[config.mk]
export PLATFORM = asap7
export DESIGN_NAME = tmds_channel_decoder
export DESIGN_NICKNAME = d
export VERILOG_FILES = /design/src/rtl/tmds_channel_decoder.sv
export SDC_FILE = /design/constraint.sdc
export NUM_CORES = 1
export LEC_CHECK = 0
export BUFFER_PORTS_ARGS = -buffer_cell BUFx2_ASAP7_75t_R
export CORE_MARGIN = 2
export CORE_UTILIZATION = 60
export CORNER = BC
export CTS_CLUSTER_DIAMETER = 30
export DETAILED_ROUTE_END_ITERATION = 16
export HOLD_SLACK_MARGIN = 2.0
export PLACE_DENSITY = 0.88
export SYNTH_ARGS = -nofsm -noshare
export SYNTH_HDL_FRONTEND = slang
export SYNTH_SLANG_ARGS = --single-unit
[constraint.sdc]
# times in ps, capacitances in fF
create_clock -name CLK -period 530 [get_ports CLK]
set_input_delay 26.5 -clock CLK [delete_from_list [all_inputs] [get_ports CLK]]
set_output_delay 26.5 -clock CLK [all_outputs]
set_load 1 [all_outputs]
[src/rtl/tmds_channel_decoder.sv]
// Purpose: one TMDS receive channel; aligns words via control-token runs and decodes symbols.
// Latency: 2 cycles from TMDS to VD/CD/VDE; locked rises with the decoded Nth token.
// Backpressure: none; one symbol per cycle, outputs forced to 0 while not locked.
module tmds_channel_decoder #(
   parameter int MIN_CTRL_RUN  = 8,
   parameter int WINDOW        = 4096,
   parameter int SETTLE_CYCLES = 16
) (
   input  logic       CLK,
   input  logic       RSTn,
   input  logic [9:0] TMDS,
   output logic       bitslip,
   output logic [3:0] slip_cnt,
   output logic       locked,
   output logic [7:0] VD,
   output logic [1:0] CD,
   output logic       VDE
);

   localparam int WW = (WINDOW > 1) ? $clog2(WINDOW) : 1;
   localparam int SW = (SETTLE_CYCLES > 1) ? $clog2(SETTLE_CYCLES) : 1;
   localparam int RW = $clog2(MIN_CTRL_RUN + 1);

   localparam logic [WW-1:0] WIN_LAST = WW'(WINDOW - 1);
   localparam logic [SW-1:0] SET_LAST = SW'(SETTLE_CYCLES - 1);
   localparam logic [RW-1:0] RUN_MAX  = RW'(MIN_CTRL_RUN);
   localparam logic [RW-1:0] RUN_QUAL = RW'(MIN_CTRL_RUN - 1);

   typedef enum logic [1:0] {
      S_SEARCH,
      S_SLIP,
      S_SETTLE,
      S_LOCKED
   } state_t;

   state_t        state_q, state_d;
   logic [WW-1:0] window_q, window_d;
   logic [SW-1:0] settle_q, settle_d;
   logic [RW-1:0] run_q, run_d;
   logic [3:0]    slip_q, slip_d;

   logic [9:0] s1_sym;
   logic       s1_ctrl;
   logic [1:0] s1_cd;
   logic       in_ctrl;
   logic [1:0] in_cd;

   logic [7:0] dec_t;
   logic [7:0] dec_vd;
   logic [7:0] vd_q;
   logic [1:0] cd_q;
   logic       vde_q;
   logic       qualify;

   always_comb begin
      in_ctrl = 1'b1;
      in_cd   = 2'b00;
      case (TMDS)
         10'b1101010100: in_cd = 2'b00;
         10'b0010101011: in_cd = 2'b01;
         10'b0101010100: in_cd = 2'b10;
         10'b1010101011: in_cd = 2'b11;
         default:        in_ctrl = 1'b0;
      endcase
   end

   // Data symbols: undo the optional inversion, then the XOR/XNOR transition chain.
   always_comb begin
      dec_t     = s1_sym[9] ? ~s1_sym[7:0] : s1_sym[7:0];
      dec_vd    = '0;
      dec_vd[0] = dec_t[0];
      for (int i = 1; i < 8; i++) begin
         dec_vd[i] = s1_sym[8] ? (dec_t[i] ^ dec_t[i-1]) : ~(dec_t[i] ^ dec_t[i-1]);
      end
   end

   always_ff @(posedge CLK or negedge RSTn) begin
      if (!RSTn) begin
         s1_sym  <= '0;
         s1_ctrl <= 1'b0;
         s1_cd   <= '0;
         vd_q    <= '0;
         cd_q    <= '0;
         vde_q   <= 1'b0;
      end else begin
         s1_sym  <= TMDS;
         s1_ctrl <= in_ctrl;
         s1_cd   <= in_cd;
         if (s1_ctrl) begin
            vd_q  <= '0;
            cd_q  <= s1_cd;
            vde_q <= 1'b0;
         end else begin
            vd_q  <= dec_vd;
            vde_q <= 1'b1;
         end
      end
   end

   assign qualify = s1_ctrl && (run_q == RUN_QUAL);

   always_comb begin
      state_d  = state_q;
      window_d = window_q;
      settle_d = settle_q;
      slip_d   = slip_q;
      run_d    = '0;

      // The run counter restarts after every slip so stale, pre-flush tokens never count.
      if ((state_q == S_SEARCH || state_q == S_LOCKED) && s1_ctrl) begin
         run_d = (run_q == RUN_MAX) ? run_q : run_q + 1'b1;
      end

      case (state_q)
         S_SEARCH: begin
            window_d = window_q + 1'b1;
            if (qualify) begin
               state_d  = S_LOCKED;
               window_d = '0;
            end else if (window_q == WIN_LAST) begin
               state_d  = S_SLIP;
               window_d = '0;
            end
         end
         S_SLIP: begin
            slip_d   = (slip_q == 4'd9) ? 4'd0 : slip_q + 4'd1;
            settle_d = '0;
            state_d  = S_SETTLE;
         end
         S_SETTLE: begin
            settle_d = settle_q + 1'b1;
            if (settle_q == SET_LAST) begin
               state_d  = S_SEARCH;
               settle_d = '0;
               window_d = '0;
            end
         end
         S_LOCKED: begin
            window_d = window_q + 1'b1;
            if (qualify) begin
               window_d = '0;
            end else if (window_q == WIN_LAST) begin
               state_d  = S_SEARCH;
               window_d = '0;
            end
         end
         default: begin
            state_d  = S_SEARCH;
            window_d = '0;
         end
      endcase
   end

   always_ff @(posedge CLK or negedge RSTn) begin
      if (!RSTn) begin
         state_q  <= S_SEARCH;
         window_q <= '0;
         settle_q <= '0;
         run_q    <= '0;
         slip_q   <= '0;
      end else begin
         state_q  <= state_d;
         window_q <= window_d;
         settle_q <= settle_d;
         run_q    <= run_d;
         slip_q   <= slip_d;
      end
   end

   assign locked   = (state_q == S_LOCKED);
   assign bitslip  = (state_q == S_SLIP);
   assign slip_cnt = slip_q;
   assign VD       = locked ? vd_q : 8'h00;
   assign CD       = locked ? cd_q : 2'b00;
   assign VDE      = locked & vde_q;

endmodule
==> results of run 1 <==
## cell usage after synthesis (2+ instances only)
master | n | share of area [%]
AOI22x1 | 4 | 1.6
NOR3x1 | 5 | 2.1
AOI21x1 | 2 | 0.62
AND2x2 | 17 | 4.0
DFFASRHQNx1 | 50 | 51
AND4x1 | 8 | 2.2
AO21x1 | 11 | 2.6
OA211x2 | 3 | 0.93
BUFx2 | 5 | 0.97
AO32x1 | 3 | 0.93
OR4x2 | 2 | 0.62
AND3x1 | 7 | 1.6
INVx1 | 25 | 2.9
OA21x2 | 3 | 0.82
NOR2x1 | 22 | 5.1
OR4x1 | 8 | 2.2
AO221x1 | 6 | 2.3
OAI21x1 | 3 | 0.93
OR3x1 | 9 | 2.1
BUFx6f | 5 | 1.9
XNOR2x2 | 15 | 6.4
OR5x1 | 4 | 1.2
OR2x2 | 5 | 1.2
XOR2x2 | 2 | 0.86
## flip-flops by register name (all words and copies together), names as in the netlist
register  flops
run_q         4
vd_q          8
cd_q          2
s1_ctrl       1
state_q       2
settle_q      4
slip_cnt      4
vde_q         1
s1_sym       10
window_q     12
s1_cd         2
## area by class of cell
| type | count | area (sq um) |
|---|---|---|
| tie cells | 50 | 2.19 |
| fillers | 299 | 14.8 |
| well taps | 56 | 1.63 |
| clock buffers | 6 | 0.598 |
| clock inverters | 2 | 0.175 |
| flip-flops and latches | 50 | 19.0 |
| multi-input cells | 146 | 16.2 |
| inverters | 26 | 1.15 |
| repair buffers | 49 | 3.57 |
## repair_timing
item                                   4_1_cts  5_1_grt
hold buffers                                20        1
setup buffers                                0        0
endpoints found under the hold margin       12        1
## power by group through the flow
| stage | clock network [mW] | logic [mW] | registers, mW |
|---|---|---|---|
| final | 0.0759 | 0.0265 | 0.105 |
| after global routing | 0.0803 | 0.0278 | 0.106 |
| after CTS | 0.0767 | 0.0261 | 0.105 |
| after detailed placement | 0 | 0.0229 | 0.109 |
| after global placement | 0 | 0.0228 | 0.108 |
| after floorplan | 0 | 0.0170 | 0.108 |
## kinds of logic (layout without fill, tap and decap cells)
logic type / count (synthesis) / count (layout) / synth area share [%]
AO/OA/AOI/OAI: 38 / 38 / 12.3
XOR/XNOR: 17 / 17 / 7.27
buffers and inverters: 37 / 83 / 6.22
flip-flops: 50 / 50 / 50.5
other: 1 / 50 / 0.117
AND/OR/NAND/NOR: 91 / 91 / 23.6
## critical path: stages (launching register included)
cell and delay (ps):
DFFASRHQNx1 74, OR2x2 46, INVx1 21, BUFx2 18
## layer usage
layer	share of wire (%)	vias to the layer above	track usage [%]	routed length, um
M5	3.3	0	1.68	21
M2	33	1305	12.6	211
M3	53	151	11.8	334
M4	10	26	1.84	63
M7	0	-	0	0
M6	0	0	0	0
M1	-	940	-	-
## through the flow
| stage | utilization [%] | hold WS [ps] | setup WS, ps |
|---|---|---|---|
| 2_1_floorplan | - | 9.60 | 349 |
| 3_3_place_gp | 71.2 | 28.7 | 335 |
| 3_5_place_dp | 71.2 | 28.8 | 329 |
| 4_1_cts | 75.0 | 3.23 | 303 |
| 5_1_grt | 75.1 | 2.73 | 295 |
| 6_report | 75.1 | 5.22 | 302 |
## path summary, 6_finish.rpt
| kind | start | endpoint | slack [ps] | cells after the start |
|---|---|---|---|---|
| max | state_q[0] | locked | 302 | 3 |
| min | TMDS[1] | s1_sym[1] | 5 | 3 |
| max reg2reg | s1_ctrl | window_q[4] | 322 | 4 |
| min reg2reg | s1_cd[0] | cd_q[0] | 37 | 1 |
| max in group asynchronous | RSTn | vd_q[1] | 482 | 1 |
| min in group asynchronous | RSTn | vd_q[4] | 6 | 1 |
==> impl_results.md, run 1 <==
* Status: completed
* Crit end category: output port
* Ys Warns at 1
* Fin crit period at 228 ps
* CTS HTree Levels at 2
* IO Count at 29
* Die Ht at between 10 and 15 um
* Longest Clk Path Bufs at 2
* Arr. time, crit path at around 200 ps
* Sequential share of power at between 50 and 60%
* Inst Count DP at ~360
* Die area at approximately 140 sq um
* Gate Count Post-Synth at around 230
* Post-layout nets at 340
* Number of global-route vias before repair at between 2000 and 2500
* Netlist cell types at 34
* Kind of critical path: reg2out
* RSZ-0062 raised after global routing: no
* Routed WL at roughly 630 um
* Antenna diode count at 0
* Psw at 62.6 uW
* Setup crit start kind: flop
* Reg clk slew, reported paths at about 34 ps
* CP required at slightly above 500 ps
* Seq cells post-synth at 50
* Clock Sinks at 50
* First DRT Iteration DRCs at between 100 and 150
* Total GRT Usage at 5.76%
* Worst-Skew Late Latency at between 40 and 50 ps
* TritonCTS clock tree: done
* Fin crit share at ~43%
* Total power at a little over 200 uW
* Sequential area share after synthesis at 50.5%
* Width of the die at approximately 12 um
* Drt pass-1 iters at 4
* Synth Flop Type: DFFASRHQNx1
* Final setup fails at 0
* First-pass GRT wire length at 1070 um
* Switching share of power at between 30% and 40%
* Fin. max-slew vios at 0
* Overflow after GRT at 0
* ANT nets after route at 0
* Fmax at 4380 MHz
* Design area at roughly 44 sq um
* Clock root buffer: BUFx2
* DP HPWL at between 400 and 500 um
* CTS Buf Count at 5
* PortBufs at 28
* Internal cell power at between 100 and 150 uW
* Worst-margin pin slew at between 150 and 200 ps
* Crit Path Max Fanout at 13
* DR vias at 2422
* Commonest non-fill, non-tap cells in the layout: 54 x BUFx2, 50 x DFFASRHQNx1, 50 x TIEHIx1
* Std-Cell Rows at 28
* Clk pwr share at a little over a third
* Pleak at roughly 22 nW
* Initial Utilization at a little under two thirds
* Logic pwr share at 12.8%
* Cell area after synthesis at between 30 and 40 sq um
* Post-cts sizing count at 0
* Max transition margin at 45.4%
* DP Area at between 40 and 50 sq um
* Routability cong. at 0.576
* Layout cell share with drive strength beyond 1 at about a third
* Max-Cap Viols at 0
* Drt wl/cell at around 1.6 um
* Commonest non-fill, non-tap cell in the layout: BUFx2
* Final setup TNS at 0 ps
* Post-synth ARST share at 100%
* Vias per inst at between 6 and 7
* Core Box Area at between 50 and 60 sq um
* Area grow syn2layout at 18.5%
* Count of final hold-check violations at 0
* VDD IR-drop max at ~1.4 mV
* DRC at 0
* PwrDens at around 4700 nW/um^2
* Syn avg cell area at ~0.16 sq um
* Final std cells w/o fill at 385
* Largest net degree at the start of global routing at just over 50
* Worst clock skew at between 4 and 5 ps
* Min-delay worst type: in2reg
Power figures use the tool's default switching activity.
==> run 2: changes to the inputs <==
--- a/config.mk
+++ b/config.mk
@@ -5,14 +5,15 @@
 export SDC_FILE = /design/constraint.sdc
 export NUM_CORES = 1
 export LEC_CHECK = 0
+export ABC_AREA = 1
 export BUFFER_PORTS_ARGS = -buffer_cell BUFx2_ASAP7_75t_R
 export CORE_MARGIN = 2
-export CORE_UTILIZATION = 60
+export CORE_UTILIZATION = 53
 export CORNER = BC
 export CTS_CLUSTER_DIAMETER = 30
 export DETAILED_ROUTE_END_ITERATION = 16
 export HOLD_SLACK_MARGIN = 2.0
-export PLACE_DENSITY = 0.88
+export PLACE_DENSITY = 0.83
 export SYNTH_ARGS = -nofsm -noshare
 export SYNTH_HDL_FRONTEND = slang
 export SYNTH_SLANG_ARGS = --single-unit
==> constraint.sdc (replaced) <==
# times in ps, capacitances in fF
create_clock -name CLK -period 200 [get_ports CLK]
set_input_delay 10 -clock CLK [delete_from_list [all_inputs] [get_ports CLK]]
set_output_delay 10 -clock CLK [all_outputs]
set_load 1 [all_outputs]
==> run 2 against run 1 <==
Effect of this change:
- register-to-register slack worse by 310 ps
- critical path depth is 3 higher
- core utilization decreased by 5.7 points
- clock skew increased by 1.5 ps
- combinational power rose to 2.7 times the previous value
- sequential power grew to 2.6 times the previous value
- first-iteration DRC count shrank 33%
- the flow now finishes with violations (negative hold slack)
- synthesized cell count up 11%
- highest routed layer unchanged
==> impl_results.md, run 2 <==
* Arr. time, crit path at 221 ps (was 202 ps)
* Failing checks: negative hold slack
* Clock root buffer: BUFx2 (unchanged)
* Inst Count DP at 402 (was 356)
* CP max stage cell: DFFASRHQNx1 (unchanged)
* First DRT Iteration DRCs at 78 (was 117)
* Flop-to-flop setup slack at 7 ps (was 322 ps)
* Total length of routed M4 wires at 44 um (was 63 um)
* M2 Routed Length at 207 um (was 211 um)
* First-pass GRT wire length at 1130 um (was 1070 um)
* Setup crit start: window_q[1] (was state_q[0])
* DRC at 0 (unchanged)
* Number of global-route vias before repair at 2530 (was 2285)
* PwrDens at 10600 nW/um^2 (was 4680 nW/um^2)
* Antenna diode count at 0 (unchanged)
* Min-delay worst type: in2async (was in2reg)
* Max transition margin at 34.9% (was 45.4%)
* Top reg by flops: window_q (unchanged)
* Worst hold margin at -11.8 ps (was 5.22 ps)
* Most common cell in the netlist: DFFASRHQNx1 (unchanged)
* VDD IR-drop max at 3.64 mV (was 1.38 mV)
* Top flop regs: window_q: 12 flops, s1_sym: 10 flops, vd_q: 8 flops (unchanged)
* Layout cell share with drive strength beyond 1 at 37.1% (was 33.1%)
* CP max stage delay at 54 ps (was 74 ps)
* Cell area after synthesis at 39.0 sq um (was 37.5 sq um)
* Post-layout nets at 402 (was 340)
* Filler instances at 323 (was 299)
* DP HPWL at 452 um (was 454 um)
* M3 WL at 390 um (was 334 um)
* Worst reg2reg path depth at 6 (was 4)
* Crit end category: flop (was output port)
* Sequential area share after synthesis at 48.6% (was 50.5%)
* Adder-cell area share of the yosys netlist at 0% (unchanged)
* Count of final hold-check violations at 8 (was 0)
* Routed WL at 672 um (was 631 um)
* Worst-Skew Late Latency at 45 ps (was 43 ps)
* Reg clk slew, reported paths at 36 ps (was 34 ps)
* Syn avg cell area at 0.151 sq um (was 0.160 sq um)
* Die Ht at 12.6 um (was 11.9 um)
* Largest family of logic cells by synthesized area: simple AND/OR/NAND/NOR gates (unchanged)
* Area taken by multi-input logic gates at 17.6 sq um (was 16.2 sq um)
* Critical R2R Capture: window_q[8] (was window_q[4])
* FF/Latch Area at 19.0 sq um (unchanged)
* Clock Sinks at 50 (unchanged)
* Final setup fails at 0 (unchanged)
* Share of the synthesized area in the top cell type at 48.6% (was 50.5%)
* Routability cong. at 0.568 (was 0.576)
* Overflow after GRT at 0 (unchanged)
* Drt wl/cell at 1.48 um (was 1.64 um)
* Simple-gate portion of the synthesized area at 23.4% (was 23.6%)
* Kind of critical path: reg2reg (was reg2out)
* Final core occ at 69.4% (was 75.1%)
* Width of the die at 12.6 um (was 11.9 um)
* Netlist cell types at 28 (was 34)
* TritonCTS clock tree: done (unchanged)
* IO Count at 29 (unchanged)
* Total GRT Usage at 5.32% (was 5.76%)
* Commonest cells in the netlist: 50 x DFFASRHQNx1, 39 x INVx1, 28 x NAND2x1, 23 x NOR2x1 (was 50 x DFFASRHQNx1, 25 x INVx1, 22 x NOR2x1, 17 x AND2x2, 15 x XNOR2x2)
* Commonest non-fill, non-tap cell in the layout: BUFx2 (unchanged)
* CP required at 229 ps (was 503 ps)
* Critical R2R Launch: window_q[1] (was s1_ctrl)
* Initial Utilization at 55.0% (was 63.3%)
* RSZ-0062 raised after global routing: no (unchanged)
* CTS HTree Levels at 2 (unchanged)
* Status: complete, but fails checks (was completed)
* Worst-margin pin slew at 208 ps (was 175 ps)
* Compound-Gate Fraction of Synth Area at 14.8% (was 12.3%)
* Die area at 158 sq um (was 142 sq um)
* Ys Warns at 1 (unchanged)
* Drt pass-1 iters at 4 (unchanged)
* Synth Flop Type: DFFASRHQNx1 (unchanged)
* Worst-path cell chain: NOR2x1 > NAND2x2 > NOR2x2 > XOR2x2 > NAND2x1 > OAI21x1 (was OR2x2 > INVx1 > BUFx2)
* Gate Count Post-Synth at 259 (was 234)
* ANT nets after route at 0 (unchanged)
* Final std cells w/o fill at 453 (was 385)
* Fin. max-slew vios at 0 (unchanged)
* Longest Clk Path Bufs at 2 (unchanged)
* CTS Buf Count at 5 (unchanged)
* Post-synthesis xor/xnor area fraction at 6.61% (was 7.27%)
* Synth area leaders: DFFASRHQNx1 49%, NAND2x1 6.3%, NOR2x1 5.2%, XOR2x2 4.9%, AOI21x1 4.8% (was DFFASRHQNx1 51%, XNOR2x2 6.4%, NOR2x1 5.1%, AND2x2 4.0%, INVx1 2.9%)
* Area grow syn2layout at 26.2% (was 18.5%)
* Std-Cell Rows at 31 (was 28)
* Fin crit share at 96.3%
* Post-synth ARST share at 100% (unchanged)
* Worst clock skew at 6.25 ps (was 4.78 ps)
* Pleak at 25.5 nW (was 21.5 nW)
* Core Box Area at 71.0 sq um (was 59.2 sq um)
* Final setup TNS at 0 ps (unchanged)
* Commonest non-fill, non-tap cells in the layout: 74 x BUFx2, 50 x DFFASRHQNx1, 50 x TIEHIx1 (was 54 x BUFx2, 50 x DFFASRHQNx1, 50 x TIEHIx1)
* Largest net degree at the start of global routing at 51 (unchanged)
* PortBufs at 28 (unchanged)
* Crit Path Max Fanout at 7 (was 13)
* DR vias at 2559 (was 2422)
* Worst setup path endpoint: window_q[8] (was locked)
* Largest register FFs at 12 (unchanged)
* Vias per inst at 5.65 (was 6.29)
* Fmax at ~5200 MHz
* Total power at 522 uW (was 208 uW)
* Fin crit period at 193 ps
* Setup crit start kind: flop (unchanged)
* Seq cells post-synth at 50 (unchanged)
* Max-Cap Viols at 0 (unchanged)
* Yosys top cell by area: DFFASRHQNx1 (unchanged)
==> run 2: cell count changes in the layout (fill, tap and decap cells not counted), moves of 10 or more <==
cell     before  now
XNOR2x2      15    3
INVx1        25   39
NAND2x1       1   27
OAI21x1       3   15
XOR2x2        2   12
BUFx3         0   10
BUFx2        54   74
AOI21x1       2   16
==> run 2: worst max-delay path: cells and delay by family (launching register included) <==
kind	cells	cell delay, ps
simple gates	4	82
flops	1	54
compound gates	1	9
xor+xnor	1	28
==> run 2: final cells by class <==
cell class / instances / area share (%)
flip-flops and latches: 50 / 38.5
multi-input cells: 159 / 35.7
repair buffers: 80 / 12.3
tie cells: 50 / 4.44
inverters: 44 / 4.11
well taps: 62 / 3.67
clock buffers: 5 / 0.740
clock inverters: 3 / 0.562
==> run 2: cells by family (layout without fill, tap and decap cells) <==
group	Yosys count	in the layout
other	1	50
DFF	50	50
and+or+nand+nor	90	90
buffers and inverters	49	132
xor gates and xnor gates	16	16
AOI/OAI and AO/OA	53	53
==> run 2: routing by layer <==
metal,GRT usage (%),vias to the layer above,part of all wire (%)
M5,2.06,0,4.5
M2,9.25,1403,31
M3,12.6,113,58
M1,-,1009,-
M6,0,0,0
M7,0,-,0
M4,1.64,34,6.5
==> run 2: timing repair <==
action / CTS / global route
hold buffers: 41 / 0
setup buffers: 2 / 0
endpoints found under the hold margin: 63 / 0
gates resized for setup: 1 / 1
endpoints found under the setup margin: 13 / 2
==> run 2: metrics by stage <==
stage          worst slack, ps  area (sq um)  hold slack [ps]
6_report                  7.49          49.3            -11.8
5_1_grt                   2.46          49.3             6.30
4_1_cts                   7.69          49.2             7.16
3_5_place_dp              5.66          45.3             12.4
3_3_place_gp              8.80          45.3             12.1
2_1_floorplan             23.1          41.2            -6.90
==> run 2: report_power, final <==
part	internal, mW	switching (mW)	total [mW]
combinational	0.0345	0.0380	0.0725
sequential	0.262	0.00614	0.268
clock	0.0473	0.134	0.181
total	0.344	0.178	0.522
==> run 2: worst min-delay path by stage <==
stage / depth (start not counted) / endpoint / start / slack, ps
after detailed placement: 1 / s1_sym[7] / TMDS[7] / 12
final: 2 / window_q[7] / RSTn / -12
after global routing: 2 / window_q[7] / RSTn / 6
after global placement: 1 / s1_sym[7] / TMDS[7] / 12
after CTS: 2 / window_q[7] / RSTn / 7
after floorplan: 0 / cd_q[0] / RSTn / -7
==> run 3: changes to the inputs <==
--- a/config.mk
+++ b/config.mk
@@ -8,12 +8,12 @@
 export ABC_AREA = 1
 export BUFFER_PORTS_ARGS = -buffer_cell BUFx2_ASAP7_75t_R
 export CORE_MARGIN = 2
-export CORE_UTILIZATION = 53
+export CORE_UTILIZATION = 60
 export CORNER = BC
 export CTS_CLUSTER_DIAMETER = 30
 export DETAILED_ROUTE_END_ITERATION = 16
 export HOLD_SLACK_MARGIN = 2.0
-export PLACE_DENSITY = 0.83
+export PLACE_DENSITY = 0.88
 export SYNTH_ARGS = -nofsm -noshare
 export SYNTH_HDL_FRONTEND = slang
 export SYNTH_SLANG_ARGS = --single-unit
==> constraint.sdc (replaced) <==
# times in ps, capacitances in fF
create_clock -name CLK -period 250 [get_ports CLK]
set_input_delay 12.5 -clock CLK [delete_from_list [all_inputs] [get_ports CLK]]
set_output_delay 12.5 -clock CLK [all_outputs]
set_load 1 [all_outputs]
==> run 3 against run 2 <==
Effect of this change:
- the run now ends clean
- combinational power down 22%
- routed wire length is 2.4% higher
- largest cell class unchanged
- highest routed layer unchanged
- core utilization is 6.8 points higher
- first-iteration DRC count is the same
- global-route usage increased by 0.49 points
- via count shrank 1.3%
- clock power shrank 23%
- register-to-register slack better by 20 ps
- hold slack better by 14 ps
- largest power group unchanged
- total power decreased by 21%
- sequential cell count stayed put
==> impl_results.md, run 3 (synthesis results as in run 2) <==
* Status: completed (was complete, but fails checks)
* M3 usage in global routing at 12.6% (about the same)
* Overflow after GRT at 0 (unchanged)
* Global routing usage on M2 at 11.9% (was 9.25%)
* Width of the die at 12.1 um (was 12.6 um)
* Kind of critical path: reg2reg (unchanged)
* TritonCTS clock tree: done (unchanged)
* RSZ-0062 raised after global routing: no (unchanged)
* Drt pass-1 iters at 4 (unchanged)
* Die area at 146 sq um (was 158 sq um)
* Min-delay worst type: in2reg (was in2async)
* CP Buf/Inv Count at 1 (was 0)
* PwrDens at 8640 nW/um^2 (was 10600 nW/um^2)
* Max transition margin at 43.0% (was 34.9%)
* Vias per inst at 5.82 (was 5.65)
* Routability cong. at 0.566 (was 0.568)
* Post-cts sizing count at 0 (was 1)
* Drt wl/cell at 1.59 um (was 1.48 um)
* CP dominant cell by count: AOI21x1
* CTS Buf Count at 5 (unchanged)
* Total GRT Usage at 5.81% (was 5.32%)
* Fin crit share at 88.8% (was 96.3%)
* Delay-heaviest family, CP: flip-flops (was simple AND/OR/NAND/NOR gates)
* Flop-to-flop setup slack at 28 ps (was 7 ps)
* CP max stage delay at 69 ps (was 54 ps)
* CTS HTree Levels at 2 (unchanged)
* Reg clk slew, reported paths at 39 ps (was 36 ps)
* First DRT Iteration DRCs at 78 (unchanged)
* Largest register FFs at 12 (unchanged)
* DRC at 0 (unchanged)
* GRT Max-Usage Layer: M3 (unchanged)
* Crit Path Max Fanout at 11 (was 7)
* Fin. max-slew vios at 0 (unchanged)
* Clock Sinks at 50 (unchanged)
* Std-Cell Rows at 29 (was 31)
* PortBufs at 28 (unchanged)
* Area grow syn2layout at 22.2% (was 26.2%)
* Max-Cap Viols at 0 (unchanged)
* Core Box Area at 62.6 sq um (was 71.0 sq um)
* Final core occ at 76.2% (was 69.4%)
* Fin crit period at 222 ps (was 193 ps)
* CP required at 279 ps (was 229 ps)
* Commonest non-fill, non-tap cells in the layout: 70 x BUFx2, 50 x DFFASRHQNx1, 50 x TIEHIx1 (was 74 x BUFx2, 50 x DFFASRHQNx1, 50 x TIEHIx1)
* Pleak at 23.6 nW (was 25.5 nW)
* Filler instances at 296 (was 323)
* Commonest non-fill, non-tap cell in the layout: BUFx2 (unchanged)
* IO Count at 29 (unchanged)
* Final setup fails at 0 (unchanged)
* Count of final hold-check violations at 0 (was 8)
* Inst Count DP at 389 (was 402)
* First-pass GRT wire length at 1120 um (was 1130 um)
* Longest Clk Path Bufs at 2 (unchanged)
* Initial Utilization at 62.3% (was 55.0%)
* Final std cells w/o fill at 434 (was 453)
* CP max stage cell: DFFASRHQNx1 (unchanged)
* DR vias at 2527 (was 2559)
* Stages on worst setup path at 6 (unchanged)
* Hold depth at 4
* Antenna diode count at 0 (unchanged)
* Top flop regs: window_q: 12 flops, s1_sym: 10 flops, vd_q: 8 flops (unchanged)
* Clock root buffer: BUFx2 (unchanged)
* Routed WL at 688 um (was 672 um)
* Post-layout nets at 387 (was 402)
* Worst-Skew Late Latency at 45 ps (about the same)
* DP HPWL at 455 um (was 452 um)
* Arr. time, crit path at 251 ps (was 221 ps)
* Crit end category: flop (unchanged)
* Setup Fix Bufs, Post-CTS at 0 (was 2)
* Fmax at 4500 MHz (was 5190 MHz)
* Hold_buf cts at 33 (was 41)
* Worst reg2reg path depth at 6 (unchanged)
* GR Util M4 at 1.27% (was 1.64%)
* Die Ht at 12.1 um (was 12.6 um)
* Setup crit start kind: flop (unchanged)
* Layout cell share with drive strength beyond 1 at 34.0% (was 37.1%)
* Worst hold margin at 2.51 ps (was -11.8 ps)
* Worst-path cell chain: INVx2 > NOR2x2 > OAI21x1 > NAND2x1 > AOI21x1 > AOI21x1 (was NOR2x1 > NAND2x2 > NOR2x2 > XOR2x2 > NAND2x1 > OAI21x1)
* Number of global-route vias before repair at 2347 (was 2530)
* Top reg by flops: window_q (unchanged)
* Worst-margin pin slew at 182 ps (was 208 ps)
* VDD IR-drop max at 2.86 mV (was 3.64 mV)
* ANT nets after route at 0 (unchanged)
* Final setup TNS at 0 ps (unchanged)
* Largest net degree at the start of global routing at 51 (unchanged)
* Worst clock skew at 6.80 ps (was 6.25 ps)
-- run 3: cell count changes in the layout (fill, tap and decap cells not counted) --
cell and delta:
NAND2x2 -1, BUFx3 -10, BUFx6f -1, NOR2x2 -1
BUFx2 -4, INVx4 +2, INVx5 -2, NOR2x1 +1
NAND2x1 +1
-- run 3: through the flow --
stage	total power [mW]	area (sq um)	setup slack (ps)
global route	0.422	47.7	19.8
global placement	0.263	44.4	43.9
finish	0.412	47.7	27.9
floorplan	0.250	41.2	73.1
CTS	0.407	47.4	32.4
detailed placement	0.263	44.4	38.5
-- run 3: final timing paths --
kind | from | to
min reg2reg | window_q[9] | window_q[9]
max | state_q[0] | window_q[11]
max in group asynchronous | RSTn | run_q[2]
min | TMDS[1] | s1_sym[1]
min in group asynchronous | RSTn | window_q[6]
max reg2reg | state_q[0] | window_q[11]
-- run 3: tightest hold or removal path: stages --
cell and delay (ps):
BUFx2 10, BUFx2 12, BUFx2 15, BUFx2 14
-- run 3: area by class of cell --
cell class,instances,area (sq um),area share (%)
Multi-Input combinational cell,159,17.5,36.6
Timing Repair Buffer,65,4.74,9.94
Clock buffer,5,0.365,0.765
Sequential cell,50,19.0,39.8
Clock inverter,3,0.248,0.520
Inverter,44,2.03,4.25
Tie cell,50,2.19,4.59
Tap cell,58,1.69,3.55
-- run 3: where the power goes --
group / leakage (nW) / total (mW) / switching (mW) / internal, mW
Clock: 0.397 / 0.140 / 0.104 / 0.0358
Sequential: 5.47 / 0.215 / 0.00513 / 0.210
Combinational: 17.7 / 0.0566 / 0.0300 / 0.0265
-- run 3: routing by layer --
layer,part of all wire [%],up-vias,wire [um]
M1,-,979,-
M5,3.2,0,22
M7,0,-,0
M6,0,0,0
M4,8.1,21,56
M3,54,147,373
M2,34,1380,235
